$ cat src/rtl/instruction_loader.sv
// Assembles UART bytes (little-endian) into instruction words and writes them
// into the instruction memory, stopping on the halt word or a memory-full error.
module instruction_loader #(
  parameter int WORD_SIZE_IN_BYTES = 4,
  parameter int BYTE_BITS          = 8,
  parameter int MEM_SIZE_IN_WORDS  = 64,
  localparam int WORD_BITS = WORD_SIZE_IN_BYTES * BYTE_BITS,
  localparam int CNT_W     = $clog2(MEM_SIZE_IN_WORDS + 1)
) (
  input  logic                 i_clk,
  input  logic                 i_reset,
  input  logic                 i_load_start,
  input  logic [BYTE_BITS-1:0] i_rx_data,
  input  logic                 i_rx_valid,
  input  logic                 i_full_mem,
  output logic                 o_clear_mem,
  output logic                 o_write_mem,
  output logic [WORD_BITS-1:0] o_instruction,
  output logic [CNT_W-1:0]     o_word_count,
  output logic                 o_busy,
  output logic                 o_done,
  output logic                 o_error,
  output logic [2:0]           o_state
);

  typedef enum logic [2:0] {
    S_IDLE    = 3'd0,
    S_CLEAR   = 3'd1,
    S_RECEIVE = 3'd2,
    S_DONE    = 3'd3,
    S_ERROR   = 3'd4
  } state_e;

  localparam int IDX_W = (WORD_SIZE_IN_BYTES > 1) ? $clog2(WORD_SIZE_IN_BYTES) : 1;
  localparam logic [IDX_W-1:0] LAST_IDX = IDX_W'(WORD_SIZE_IN_BYTES - 1);
  localparam logic [CNT_W-1:0] MAX_CNT  = CNT_W'(MEM_SIZE_IN_WORDS);

  state_e               state_q, state_d;
  logic [IDX_W-1:0]     idx_q, idx_d;
  logic [WORD_BITS-1:0] shift_q, shift_d;
  logic [WORD_BITS-1:0] instr_q, instr_d;
  logic [CNT_W-1:0]     count_q, count_d;
  logic                 clear_q, clear_d;
  logic                 write_q, write_d;
  logic                 busy_q, busy_d;
  logic                 done_q, done_d;
  logic                 error_q, error_d;
  logic [WORD_BITS-1:0] word_full;

  always_ff @(posedge i_clk or negedge i_reset) begin
    if (!i_reset) begin
      state_q <= S_IDLE;
      idx_q   <= '0;
      shift_q <= '0;
      instr_q <= '0;
      count_q <= '0;
      clear_q <= 1'b0;
      write_q <= 1'b0;
      busy_q  <= 1'b0;
      done_q  <= 1'b0;
      error_q <= 1'b0;
    end else begin
      state_q <= state_d;
      idx_q   <= idx_d;
      shift_q <= shift_d;
      instr_q <= instr_d;
      count_q <= count_d;
      clear_q <= clear_d;
      write_q <= write_d;
      busy_q  <= busy_d;
      done_q  <= done_d;
      error_q <= error_d;
    end
  end

  always_comb begin
    state_d   = state_q;
    idx_d     = idx_q;
    shift_d   = shift_q;
    instr_d   = instr_q;
    count_d   = count_q;
    clear_d   = 1'b0;
    write_d   = 1'b0;
    done_d    = done_q;
    error_d   = error_q;
    // The last byte completes the word directly from the input lane.
    word_full = shift_q;
    word_full[WORD_BITS-1 -: BYTE_BITS] = i_rx_data;

    case (state_q)
      S_CLEAR: state_d = S_RECEIVE;
      S_RECEIVE: begin
        if (i_load_start) begin
          state_d = S_CLEAR;
          clear_d = 1'b1;
          count_d = '0;
          idx_d   = '0;
          shift_d = '0;
          done_d  = 1'b0;
          error_d = 1'b0;
        end else if (i_rx_valid) begin
          if (idx_q != LAST_IDX) begin
            shift_d[int'(idx_q)*BYTE_BITS +: BYTE_BITS] = i_rx_data;
            idx_d = idx_q + 1'b1;
          end else if (i_full_mem) begin
            state_d = S_ERROR;
            error_d = 1'b1;
            idx_d   = '0;
          end else begin
            instr_d = word_full;
            write_d = 1'b1;
            idx_d   = '0;
            if (count_q < MAX_CNT) count_d = count_q + 1'b1;
            if (&word_full) begin
              state_d = S_DONE;
              done_d  = 1'b1;
            end
          end
        end
      end
      default: begin
        if (i_load_start) begin
          state_d = S_CLEAR;
          clear_d = 1'b1;
          count_d = '0;
          idx_d   = '0;
          shift_d = '0;
          done_d  = 1'b0;
          error_d = 1'b0;
        end
      end
    endcase

    busy_d = (state_d == S_CLEAR) || (state_d == S_RECEIVE);
  end

  assign o_clear_mem   = clear_q;
  assign o_write_mem   = write_q;
  assign o_instruction = instr_q;
  assign o_word_count  = count_q;
  assign o_busy        = busy_q;
  assign o_done        = done_q;
  assign o_error       = error_q;
  assign o_state       = state_q;

endmodule

$ cat config.mk
export PLATFORM = asap7
export DESIGN_NAME = instruction_loader
export DESIGN_NICKNAME = d
export VERILOG_FILES = /design/src/rtl/instruction_loader.sv
export SDC_FILE = /design/constraint.sdc
export NUM_CORES = 1
export LEC_CHECK = 0
export ABC_AREA = 1
export ABC_CLOCK_PERIOD_IN_PS = 395
export BUFFER_PORTS_ARGS = -buffer_cell BUFx2_ASAP7_75t_R
export CORE_MARGIN = 1
export CORE_UTILIZATION = 40
export CORNER = TC
export CTS_CLUSTER_DIAMETER = 25
export DETAILED_ROUTE_END_ITERATION = 8
export PLACE_DENSITY = 0.58
export SYNTH_ARGS = -nofsm -noshare
export SYNTH_HDL_FRONTEND = slang
export SYNTH_SLANG_ARGS = --single-unit
$ cat constraint.sdc
# times in ps, capacitances in fF
create_clock -name i_clk -period 395 [get_ports i_clk]
set_clock_uncertainty 5 [all_clocks]
set_input_delay 19.75 -clock i_clk [delete_from_list [all_inputs] [get_ports i_clk]]
set_output_delay 19.75 -clock i_clk [all_outputs]
set_load 2 [all_outputs]
**Word level (Yosys, flattened, before mapping)**

Cells that the tools add are included.

- Mux-type cells: 44
- Shifts and indexed selects: 2
- Equality and inequality tests: 7
- Reductions and logical operators: 14
- Add/sub/neg operators: 3
- Magnitude comparators: 1
- Bitwise logic cells: 4

Operator list:

| kind | number |
|---|---|
| 32-bit two-way mux | 4 |
| 32-bit case mux with 2 select lines | 1 |
| 7-bit two-way mux | 6 |
| 5-bit negation with 33-bit output | 1 |
| 8-bit by 33-bit variable shift with 32-bit output, first input constant | 1 |
| 8-bit by 33-bit indexed part select with 32-bit output | 1 |
| 32-bit bitwise mux | 1 |
| 32-bit AND reduction | 1 |
| 3-bit two-way mux | 6 |
| 1-bit two-way mux | 17 |
| 7-bit case mux with 2 select lines | 1 |
| 6-bit AND reduction | 2 |
| 2-bit nonzero test | 6 |
| 5-bit AND reduction | 2 |
| 2-bit two-way mux | 4 |
| 7-bit by 1-bit adder with 7-bit output, second input constant | 1 |
| 7-bit < comparator, second input constant | 1 |
| 3-bit by 1-bit == test with 1-bit output, second input constant | 2 |
| 3-bit by 2-bit == test with 1-bit output, second input constant | 2 |
| 2-bit inequality test, second input constant | 3 |
| 3-bit case mux with 2 select lines | 1 |
| 1-bit inverter | 4 |
| 1-bit case mux with 2 select lines | 2 |
| 2-bit case mux with 2 select lines | 1 |
| 4 further kinds | 4 |

- Bits in registers: 81
- Logic and storage cells: 85
- Output and inout port bits: 47
- Input port bits: 13

**Depth between registers and ports, before layout**

Gate-level depths: netlist of the first run.

- Word-level depth: 9
- Mapped depth: 9
- Gate-level depth less buffers: 9

**Worst setup path before layout of the first run**

Ideal clock, no wire load.

- Kind: register to register
- From: reg state_q[2] (netlist: o_state[2])
- To: reg shift_q[16]
- Clock period less this slack: 306.6 ps
- Data required time: 366.5 ps
- Library setup time: 23.5 ps
- Path buffers: 1
- Path slack: 88.4 ps
- Stages on the path, launching flop included: 10
- Arrival: 278.1 ps
- Cell sequence: DFFASRHQNx1 INVx2 OR3x2 OA21x2 OAI21x1 NOR2x2 INVx5 BUFx6f OAI21x1 NAND2x2

- Word-level cells in the longest chain between the ends: 3

Ends and longest elaborated chain:

| item | line | source |
|---|---|---|
| start: declaration | 38 | `state_e state_q, state_d;` |
| start signal: assignment | 63 | `state_q <= state_d;` |
| 3-bit by 2-bit == test with 1-bit output / 3-bit by 1-bit == test with 1-bit output (equally long branches) | 90 | `case (state_q)` |
| 2-bit nonzero test (no source line) / 1-bit inverter (equally long branches) | -- |  |
| 4-bit AND reduction (no source line) | -- |  |
| end signal: assignment | 65 | `shift_q <= shift_d;` |
| end: declaration | 40 | `logic [WORD_BITS-1:0] shift_q, shift_d;` |

Parallel ways exist; a longest one is shown, timed or not.
A chain may end at the register's enable or synchronous reset.

**Final worst setup path of the first run**

- From: reg state_q[2] (netlist: o_state[2])
- To: reg shift_q[19]

Same word-level chain as after synthesis.

==> flow_metrics.py, run 1 <==
metrics = {
    "outcome": {
        "status": "finished clean",
    },
    "setup_path": {
        "r2r-start": "o_state[2]$_DFF_PN0_",
        "path_class": "reg2reg",
        "critPathArrivalTime_ps": 371,
        "end_kind": "flop",
        "start_kind": "flop",
        "path_cells": "INVx2 -> OR3x2 -> OA21x2 -> OAI21x1 -> NOR2x2 -> BUFx3 -> NAND3x1 -> NAND2x2",
        "reg2reg_to": "shift_q[19]$_DFFE_PN0P_",
        "worst_path_dominant_cell_family": "simple AND/OR/NAND/NOR gates",
        "cp_slowest_cell": "DFFASRHQNx1",
        "r2r_setup_slack_ps": 64,
        "path_max_fanout": 24,
        "critPathRequiredTime_ps": 434,
        "crit_buf_inv": 2,
        "reg2reg_depth": 8,
        "cpPeakStageDelay_ps": 72,
    },
    "clock_network": {
        "h-tree-depth": 3,
        "cts_tree": "built",
        "clock-sinks": 73,
        "cts_setup_buffers": 0,
        "clk_pin_slew_ps": 23,
        "cts-root-buf": "BUFx4",
        "cts_made_buffers": 9,
        "clockBufferDepth": 2,
        "clk_latency_ps": 63,
    },
    "global_routing": {
        "grt_pass1_vias": 3665,
        "grt_pass1_wl_um": 1740,
        "gr-usage-all-layers_pct": 6.98,
        "grt_max_degree": 74,
        "gr-total-overflow": 0,
    },
    "die": {
        "die_x_um": 14.1,
        "io_pins": 60,
        "core_area_sq_um": 143,
        "initial_utilization_pct": 40.8,
        "fp.dieArea_sq_um": 198,
        "fp.dieH_um": 14.1,
        "std_cell_rows": 44,
    },
    "final_layout": {
        "final_util_pct": 49.3,
        "regArea_sq_um": 27.7,
        "final_cells": 655,
        "nets": 575,
        "syn2layout_area_growth_pct": 20.7,
        "antenna_cells": 0,
        "fillCellCount": 793,
        "layout_commonest_cell": "BUFx2",
        "drive_above_1_share_pct": 24.2,
        "multiInputGateArea_sq_um": 25.9,
        "design_area_sq_um": 70.5,
        "layout_common_cells": "BUFx2, DFFASRHQNx1, TIEHIx1",
    },
    "placed_design": {
        "dp_hpwl_um": 765,
        "gp_congestion": 0.531,
        "dp_slack_ps": 65.1,
        "placedCellCount": 620,
        "placed_area_sq_um": 67.4,
        "io_buffers": 59,
    },
    "power": {
        "p_comb_share_pct": 38.1,
        "p_leak_nw": 50.8,
        "finalPower_mw": 0.574,
        "switching_share_pct": 43.8,
        "pwr-share-clk_pct": 24.7,
        "p_int_mw": 0.323,
        "p_seq_share_pct": 37.3,
        "ir_worst_vdd_uv": 2460,
        "power.density_mw_per_mm2": 8150,
        "p_sw_mw": 0.251,
    },
    "route": {
        "dr_total_vias": 3805,
        "viasPerCell": 5.81,
        "m4_length_um": 69,
        "ant_nets": 0,
        "drc": 0,
        "m2_length_um": 438,
        "wl_per_cell_um": 1.63,
        "wl_m3_um": 519,
        "totalWireLength_um": 1070,
        "drtIter0Drc": 46,
        "dr.pass1.iters": 2,
        "top_layer": "M5",
    },
    "sta": {
        "setup_slack_ps": 63.5,
        "slew-limit-headroom_pct": 27.9,
        "rsz0062_at_grt": "no",
        "finalSetupTns_ps": 0,
        "max_freq_ghz": 3.02,
        "worst_pin_slew_ps": 231,
        "hold_viol_final": 0,
        "fin_crit_ps": 331,
        "post-route-period-util_pct": 83.9,
        "finalMaxSlewViolations": 0,
        "hold_slack_ps": 1.38,
        "setup_viol": 0,
    },
    "synthesis": {
        "yosys_warnings": 1,
        "ys_types": 24,
        "netlist_instances": 413,
        "seq_area_frac_synth_pct": 47.4,
        "synth_seq_cells": 73,
        "syn_area_sq_um": 58.4,
        "post_synth.cell_area_avg_sq_um": 0.141,
    },
    "run": {
        "maxCapViolCount": 0,
    },
    "min_path": {
        "min_path_type": "in2async",
    },
}
registers in the layout, indices dropped and copies added (netlist names):
name           cells
o_write_mem        1
o_done             1
o_error            1
o_word_count       7
shift_q           24
o_busy             1
idx_q              2
o_clear_mem        1
o_instruction     32
o_state            3
worst max-delay path by stage:
stage / startpoint / to / depth (start not counted)
detailed placement: o_state[2]$_DFF_PN0_ / shift_q[19]$_DFFE_PN0P_ / 8
floorplan: o_state[2]$_DFF_PN0_ / shift_q[16]$_DFFE_PN0P_ / 9
global route: o_state[2]$_DFF_PN0_ / shift_q[19]$_DFFE_PN0P_ / 8
finish: o_state[2]$_DFF_PN0_ / shift_q[19]$_DFFE_PN0P_ / 8
CTS: o_state[2]$_DFF_PN0_ / shift_q[19]$_DFFE_PN0P_ / 8
global placement: o_state[2]$_DFF_PN0_ / shift_q[19]$_DFFE_PN0P_ / 8
power by group through the flow:
stage               clock (mW)  sequential (mW)  combinational [mW]
floorplan                    0            0.214               0.188
global placement             0            0.219               0.215
detailed placement           0            0.219               0.217
CTS                      0.145            0.214               0.221
global route             0.152            0.216               0.231
finish                   0.142            0.214               0.219
timing repair:
action | in CTS | in global routing
hold endpoints to repair | 13 | 0
hold buffers | 19 | 0
gates resized for setup | 0 | 0
layer usage:
layer  up-vias  global-route usage, %
M7           -                      0
M6           0                      0
M5           0                   2.89
M4          46                   2.49
M3         124                   13.4
M2        2124                   15.6
M1        1511                      -
cells in the mapped netlist:
master       instances  share of area (%)
DFFASRHQNx1         73                 47
INVx1               71                5.3
NOR2x1              62                9.3
AO21x1              33                4.9
NAND2x1             31                4.6
OAI21x1             29                5.8
NAND3x1             27                7.4
AND3x1              16                2.4
BUFx2               14                1.7
OA21x2              13                2.3
NAND2x2             10                2.5
AND2x2               8                1.2
AOI21x1              8                1.6
OR3x1                4               0.60
BUFx6f               2               0.50
INVx2                2               0.20
NOR2x2               2               0.50
NOR3x1               2               0.55
AO32x1               1               0.20
BUFx4f               1               0.20
INVx5                1               0.17
OR3x2                1               0.17
TIEHIx1              1              0.075
XOR2x2               1               0.27
final cells by class:
class / count / share of cell area (%)
flip-flops and latches: 73 / 39.3
tie cells: 73 / 4.53
clock buffers: 14 / 2.11
well taps: 88 / 3.64
repair buffers: 83 / 8.77
clock inverters: 2 / 0.207
multi-input cells: 248 / 36.7
inverters: 74 / 4.72
logic make-up after synthesis:
| group | Yosys count | synth area share, % |
|---|---|---|
| flip-flops | 73 | 47.4 |
| buffers and inverters | 91 | 8.14 |
| other | 1 | 0.0749 |
| AO/OA/AOI/OAI | 84 | 14.8 |
| XOR/XNOR | 1 | 0.275 |
| AND/OR/NAND/NOR | 163 | 29.3 |
No activity file was read; power rests on OpenSTA's default activity.
==> inputs of run 2 (changes only) <==
--- a/config.mk
+++ b/config.mk
@@ -5,8 +5,8 @@
 export SDC_FILE = /design/constraint.sdc
 export NUM_CORES = 1
 export LEC_CHECK = 0
-export ABC_AREA = 1
-export ABC_CLOCK_PERIOD_IN_PS = 395
+export ABC_AREA = 0
+export ABC_CLOCK_PERIOD_IN_PS = 350
 export BUFFER_PORTS_ARGS = -buffer_cell BUFx2_ASAP7_75t_R
 export CORE_MARGIN = 1
 export CORE_UTILIZATION = 40
==> constraint.sdc (replaced) <==
# times in ps, capacitances in fF
create_clock -name i_clk -period 350 [get_ports i_clk]
set_clock_uncertainty 5 [all_clocks]
set_input_delay 17.5 -clock i_clk [delete_from_list [all_inputs] [get_ports i_clk]]
set_output_delay 17.5 -clock i_clk [all_outputs]
set_load 2 [all_outputs]
==> run 2 against run 1 <==
  * Sequential power is 6% lower
  * Largest power group is now registers
  * Combinational power fell by 18%
  * Routed wire length fell by 2.7%
==> flow_metrics.py, run 2 <==
metrics = {
    "synthesis": {
        "netlist_instances": 335,
        "synth-xor-area-share_pct": 0.321,
        "synth_seq_cells": 73,
        "synth_top_area_share_pct": 55.4,
        "ys_types": 32,
        "seq_area_frac_synth_pct": 55.4,
        "synth_area_leaders": "DFFASRHQNx1, INVx1, OA21x2, AO32x1, OR3x1",
        "synth_comb_area_leader": "compound AO/OA/AOI/OAI gates",
        "syn_area_sq_um": 50.0,
        "yosys_warnings": 1,
        "synthMostInstantiatedCell": "INVx1",
        "yosys.area.top_type": "DFFASRHQNx1",
        "synth_adder_area_share_pct": 0,
        "synth_async_sr_flop_share_pct": 100,
        "synth_compound_area_share_pct": 18.6,
        "post_synth.cell_area_avg_sq_um": 0.149,
        "ys.flop_type": "DFFASRHQNx1",
        "synthTopCellsByCount": "INVx1, DFFASRHQNx1, OR3x1",
        "synthSimpleGateAreaFrac_pct": 14.8,
    },
    "sta": {
        "hold_viol_final": 0,
        "fin_crit_ps": 292,
        "rsz0062_at_grt": "no",
        "max_freq_ghz": 3.42,
        "slew-limit-headroom_pct": 59.2,
        "finalMaxSlewViolations": 0,
        "finalSetupTns_ps": 0,
        "post-route-period-util_pct": 83.6,
        "setup_viol": 0,
        "worst_pin_slew_ps": 130,
    },
    "setup_path": {
        "critPathRequiredTime_ps": 388,
        "reg2reg_to": "shift_q[2]$_DFFE_PN0P_",
        "end_kind": "flop",
        "r2r-start": "o_state[0]$_DFF_PN0_",
        "r2r_setup_slack_ps": 58,
        "reg2reg_depth": 5,
        "start_kind": "flop",
        "path_class": "reg2reg",
        "path_max_fanout": 9,
        "critPathArrivalTime_ps": 331,
    },
    "clock_network": {
        "cts_setup_buffers": 0,
        "clk_pin_slew_ps": 22,
        "cts-root-buf": "BUFx4",
        "cts_made_buffers": 9,
        "clockBufferDepth": 2,
        "hold_buffers": 20,
        "clock-sinks": 73,
        "cts_tree": "built",
        "h-tree-depth": 3,
        "clk_latency_ps": 62,
        "cts_resized": 0,
    },
    "final_layout": {
        "nets": 505,
        "largest_reg_flops": 32,
        "design_area_sq_um": 62.2,
        "antenna_cells": 0,
        "regArea_sq_um": 27.7,
        "drive_above_1_share_pct": 32.3,
        "syn2layout_area_growth_pct": 24.5,
        "layout_common_cells": "BUFx2, INVx1, DFFASRHQNx1, TIEHIx1, OR3x1",
        "final_cells": 578,
        "layout_commonest_cell": "BUFx2",
        "multiInputGateArea_sq_um": 16.8,
        "fillCellCount": 680,
    },
    "outcome": {
        "status": "finished clean",
    },
    "die": {
        "initial_utilization_pct": 40.6,
        "core_area_sq_um": 123,
        "std_cell_rows": 41,
        "fp.dieArea_sq_um": 174,
        "fp.dieH_um": 13.2,
        "io_pins": 60,
        "die_x_um": 13.2,
    },
    "global_routing": {
        "grt_pass1_vias": 3446,
        "gr-total-overflow": 0,
        "gr-usage-all-layers_pct": 7.51,
        "global_route.peak_usage_layer": "M2",
        "use_m4_pct": 2.12,
        "grt_util_m2_pct": 16.5,
        "use_m3_pct": 15.3,
        "grt_max_degree": 74,
        "grt_pass1_wl_um": 1680,
    },
    "route": {
        "m4_length_um": 80,
        "viasPerCell": 6.40,
        "ant_nets": 0,
        "dr.pass1.iters": 3,
        "drtIter0Drc": 65,
        "wl_m3_um": 532,
        "totalWireLength_um": 1040,
        "wl_per_cell_um": 1.80,
        "m2_length_um": 382,
        "dr_total_vias": 3698,
        "drc": 0,
    },
    "power": {
        "finalPower_mw": 0.549,
        "power.density_mw_per_mm2": 8820,
        "p_leak_nw": 43.6,
        "ir_worst_vdd_uv": 3480,
    },
    "placed_design": {
        "placedCellCount": 540,
        "io_buffers": 59,
        "gp_congestion": 0.539,
        "placed_area_sq_um": 58.8,
        "dp_hpwl_um": 726,
    },
    "run": {
        "maxCapViolCount": 0,
    },
    "min_path": {
        "min_path_type": "in2async",
    },
}
run 2: layout make-up:
cell class | instances | area share, %
tie | 73 | 5.13
clock inverter | 1 | 0.141
inverter | 81 | 5.98
sequential | 73 | 44.5
timing repair buffer | 89 | 10.7
multi-input combinational | 165 | 27.1
clock buffer | 14 | 2.65
tap | 82 | 3.84
run 2: power by group:
part | switching, mW | internal, mW | leakage (nW)
sequential | 0.0165 | 0.185 | 10.7
combinational | 0.110 | 0.0696 | 30.7
clock | 0.0821 | 0.0864 | 2.17
run 2: worst max path at each step:
stage | from | end | slack, ps | cells past startpoint
floorplan | o_state[0]$_DFF_PN0_ | o_instruction[24]$_DFFE_PN0P_ | 60 | 9
CTS | o_state[2]$_DFF_PN0_ | shift_q[11]$_DFFE_PN0P_ | 61 | 5
finish | o_state[0]$_DFF_PN0_ | shift_q[2]$_DFFE_PN0P_ | 58 | 5
global placement | o_state[1]$_DFF_PN0_ | shift_q[21]$_DFFE_PN0P_ | 65 | 4
global route | o_state[1]$_DFF_PN0_ | shift_q[22]$_DFFE_PN0P_ | 48 | 4
detailed placement | o_state[2]$_DFF_PN0_ | shift_q[11]$_DFFE_PN0P_ | 61 | 5
run 2: critical path: stages (launching register included):
cell and delay, ps:
DFFASRHQNx1 83, INVx3 22, AO21x1 47, OA21x2 43, AO21x1 37, AO32x1 35
run 2: logic make-up after synthesis:
| family | after synthesis |
|---|---|
| AOI/OAI and AO/OA | 86 |
| xor gates and xnor gates | 1 |
| buffers and inverters | 96 |
| DFF | 73 |
| other | 1 |
| and+or+nand+nor | 78 |
run 2: per-stage QoR:
stage                     hold slack, ps  setup WS [ps]  utilization [%]
after detailed placement            46.2           60.8             47.7
after global routing                5.52           47.9             50.5
after global placement              47.0           64.8             47.7
after CTS                         0.0140           60.7             50.3
final                               4.33           57.5             50.5
after floorplan                    -8.66           60.5                -
run 2: per-layer routing:
metal	up-vias	part of all wire (%)
M6	0	0
M2	2068	37
M3	222	51
M7	-	0
M4	50	7.7
M1	1358	-
M5	0	4.0
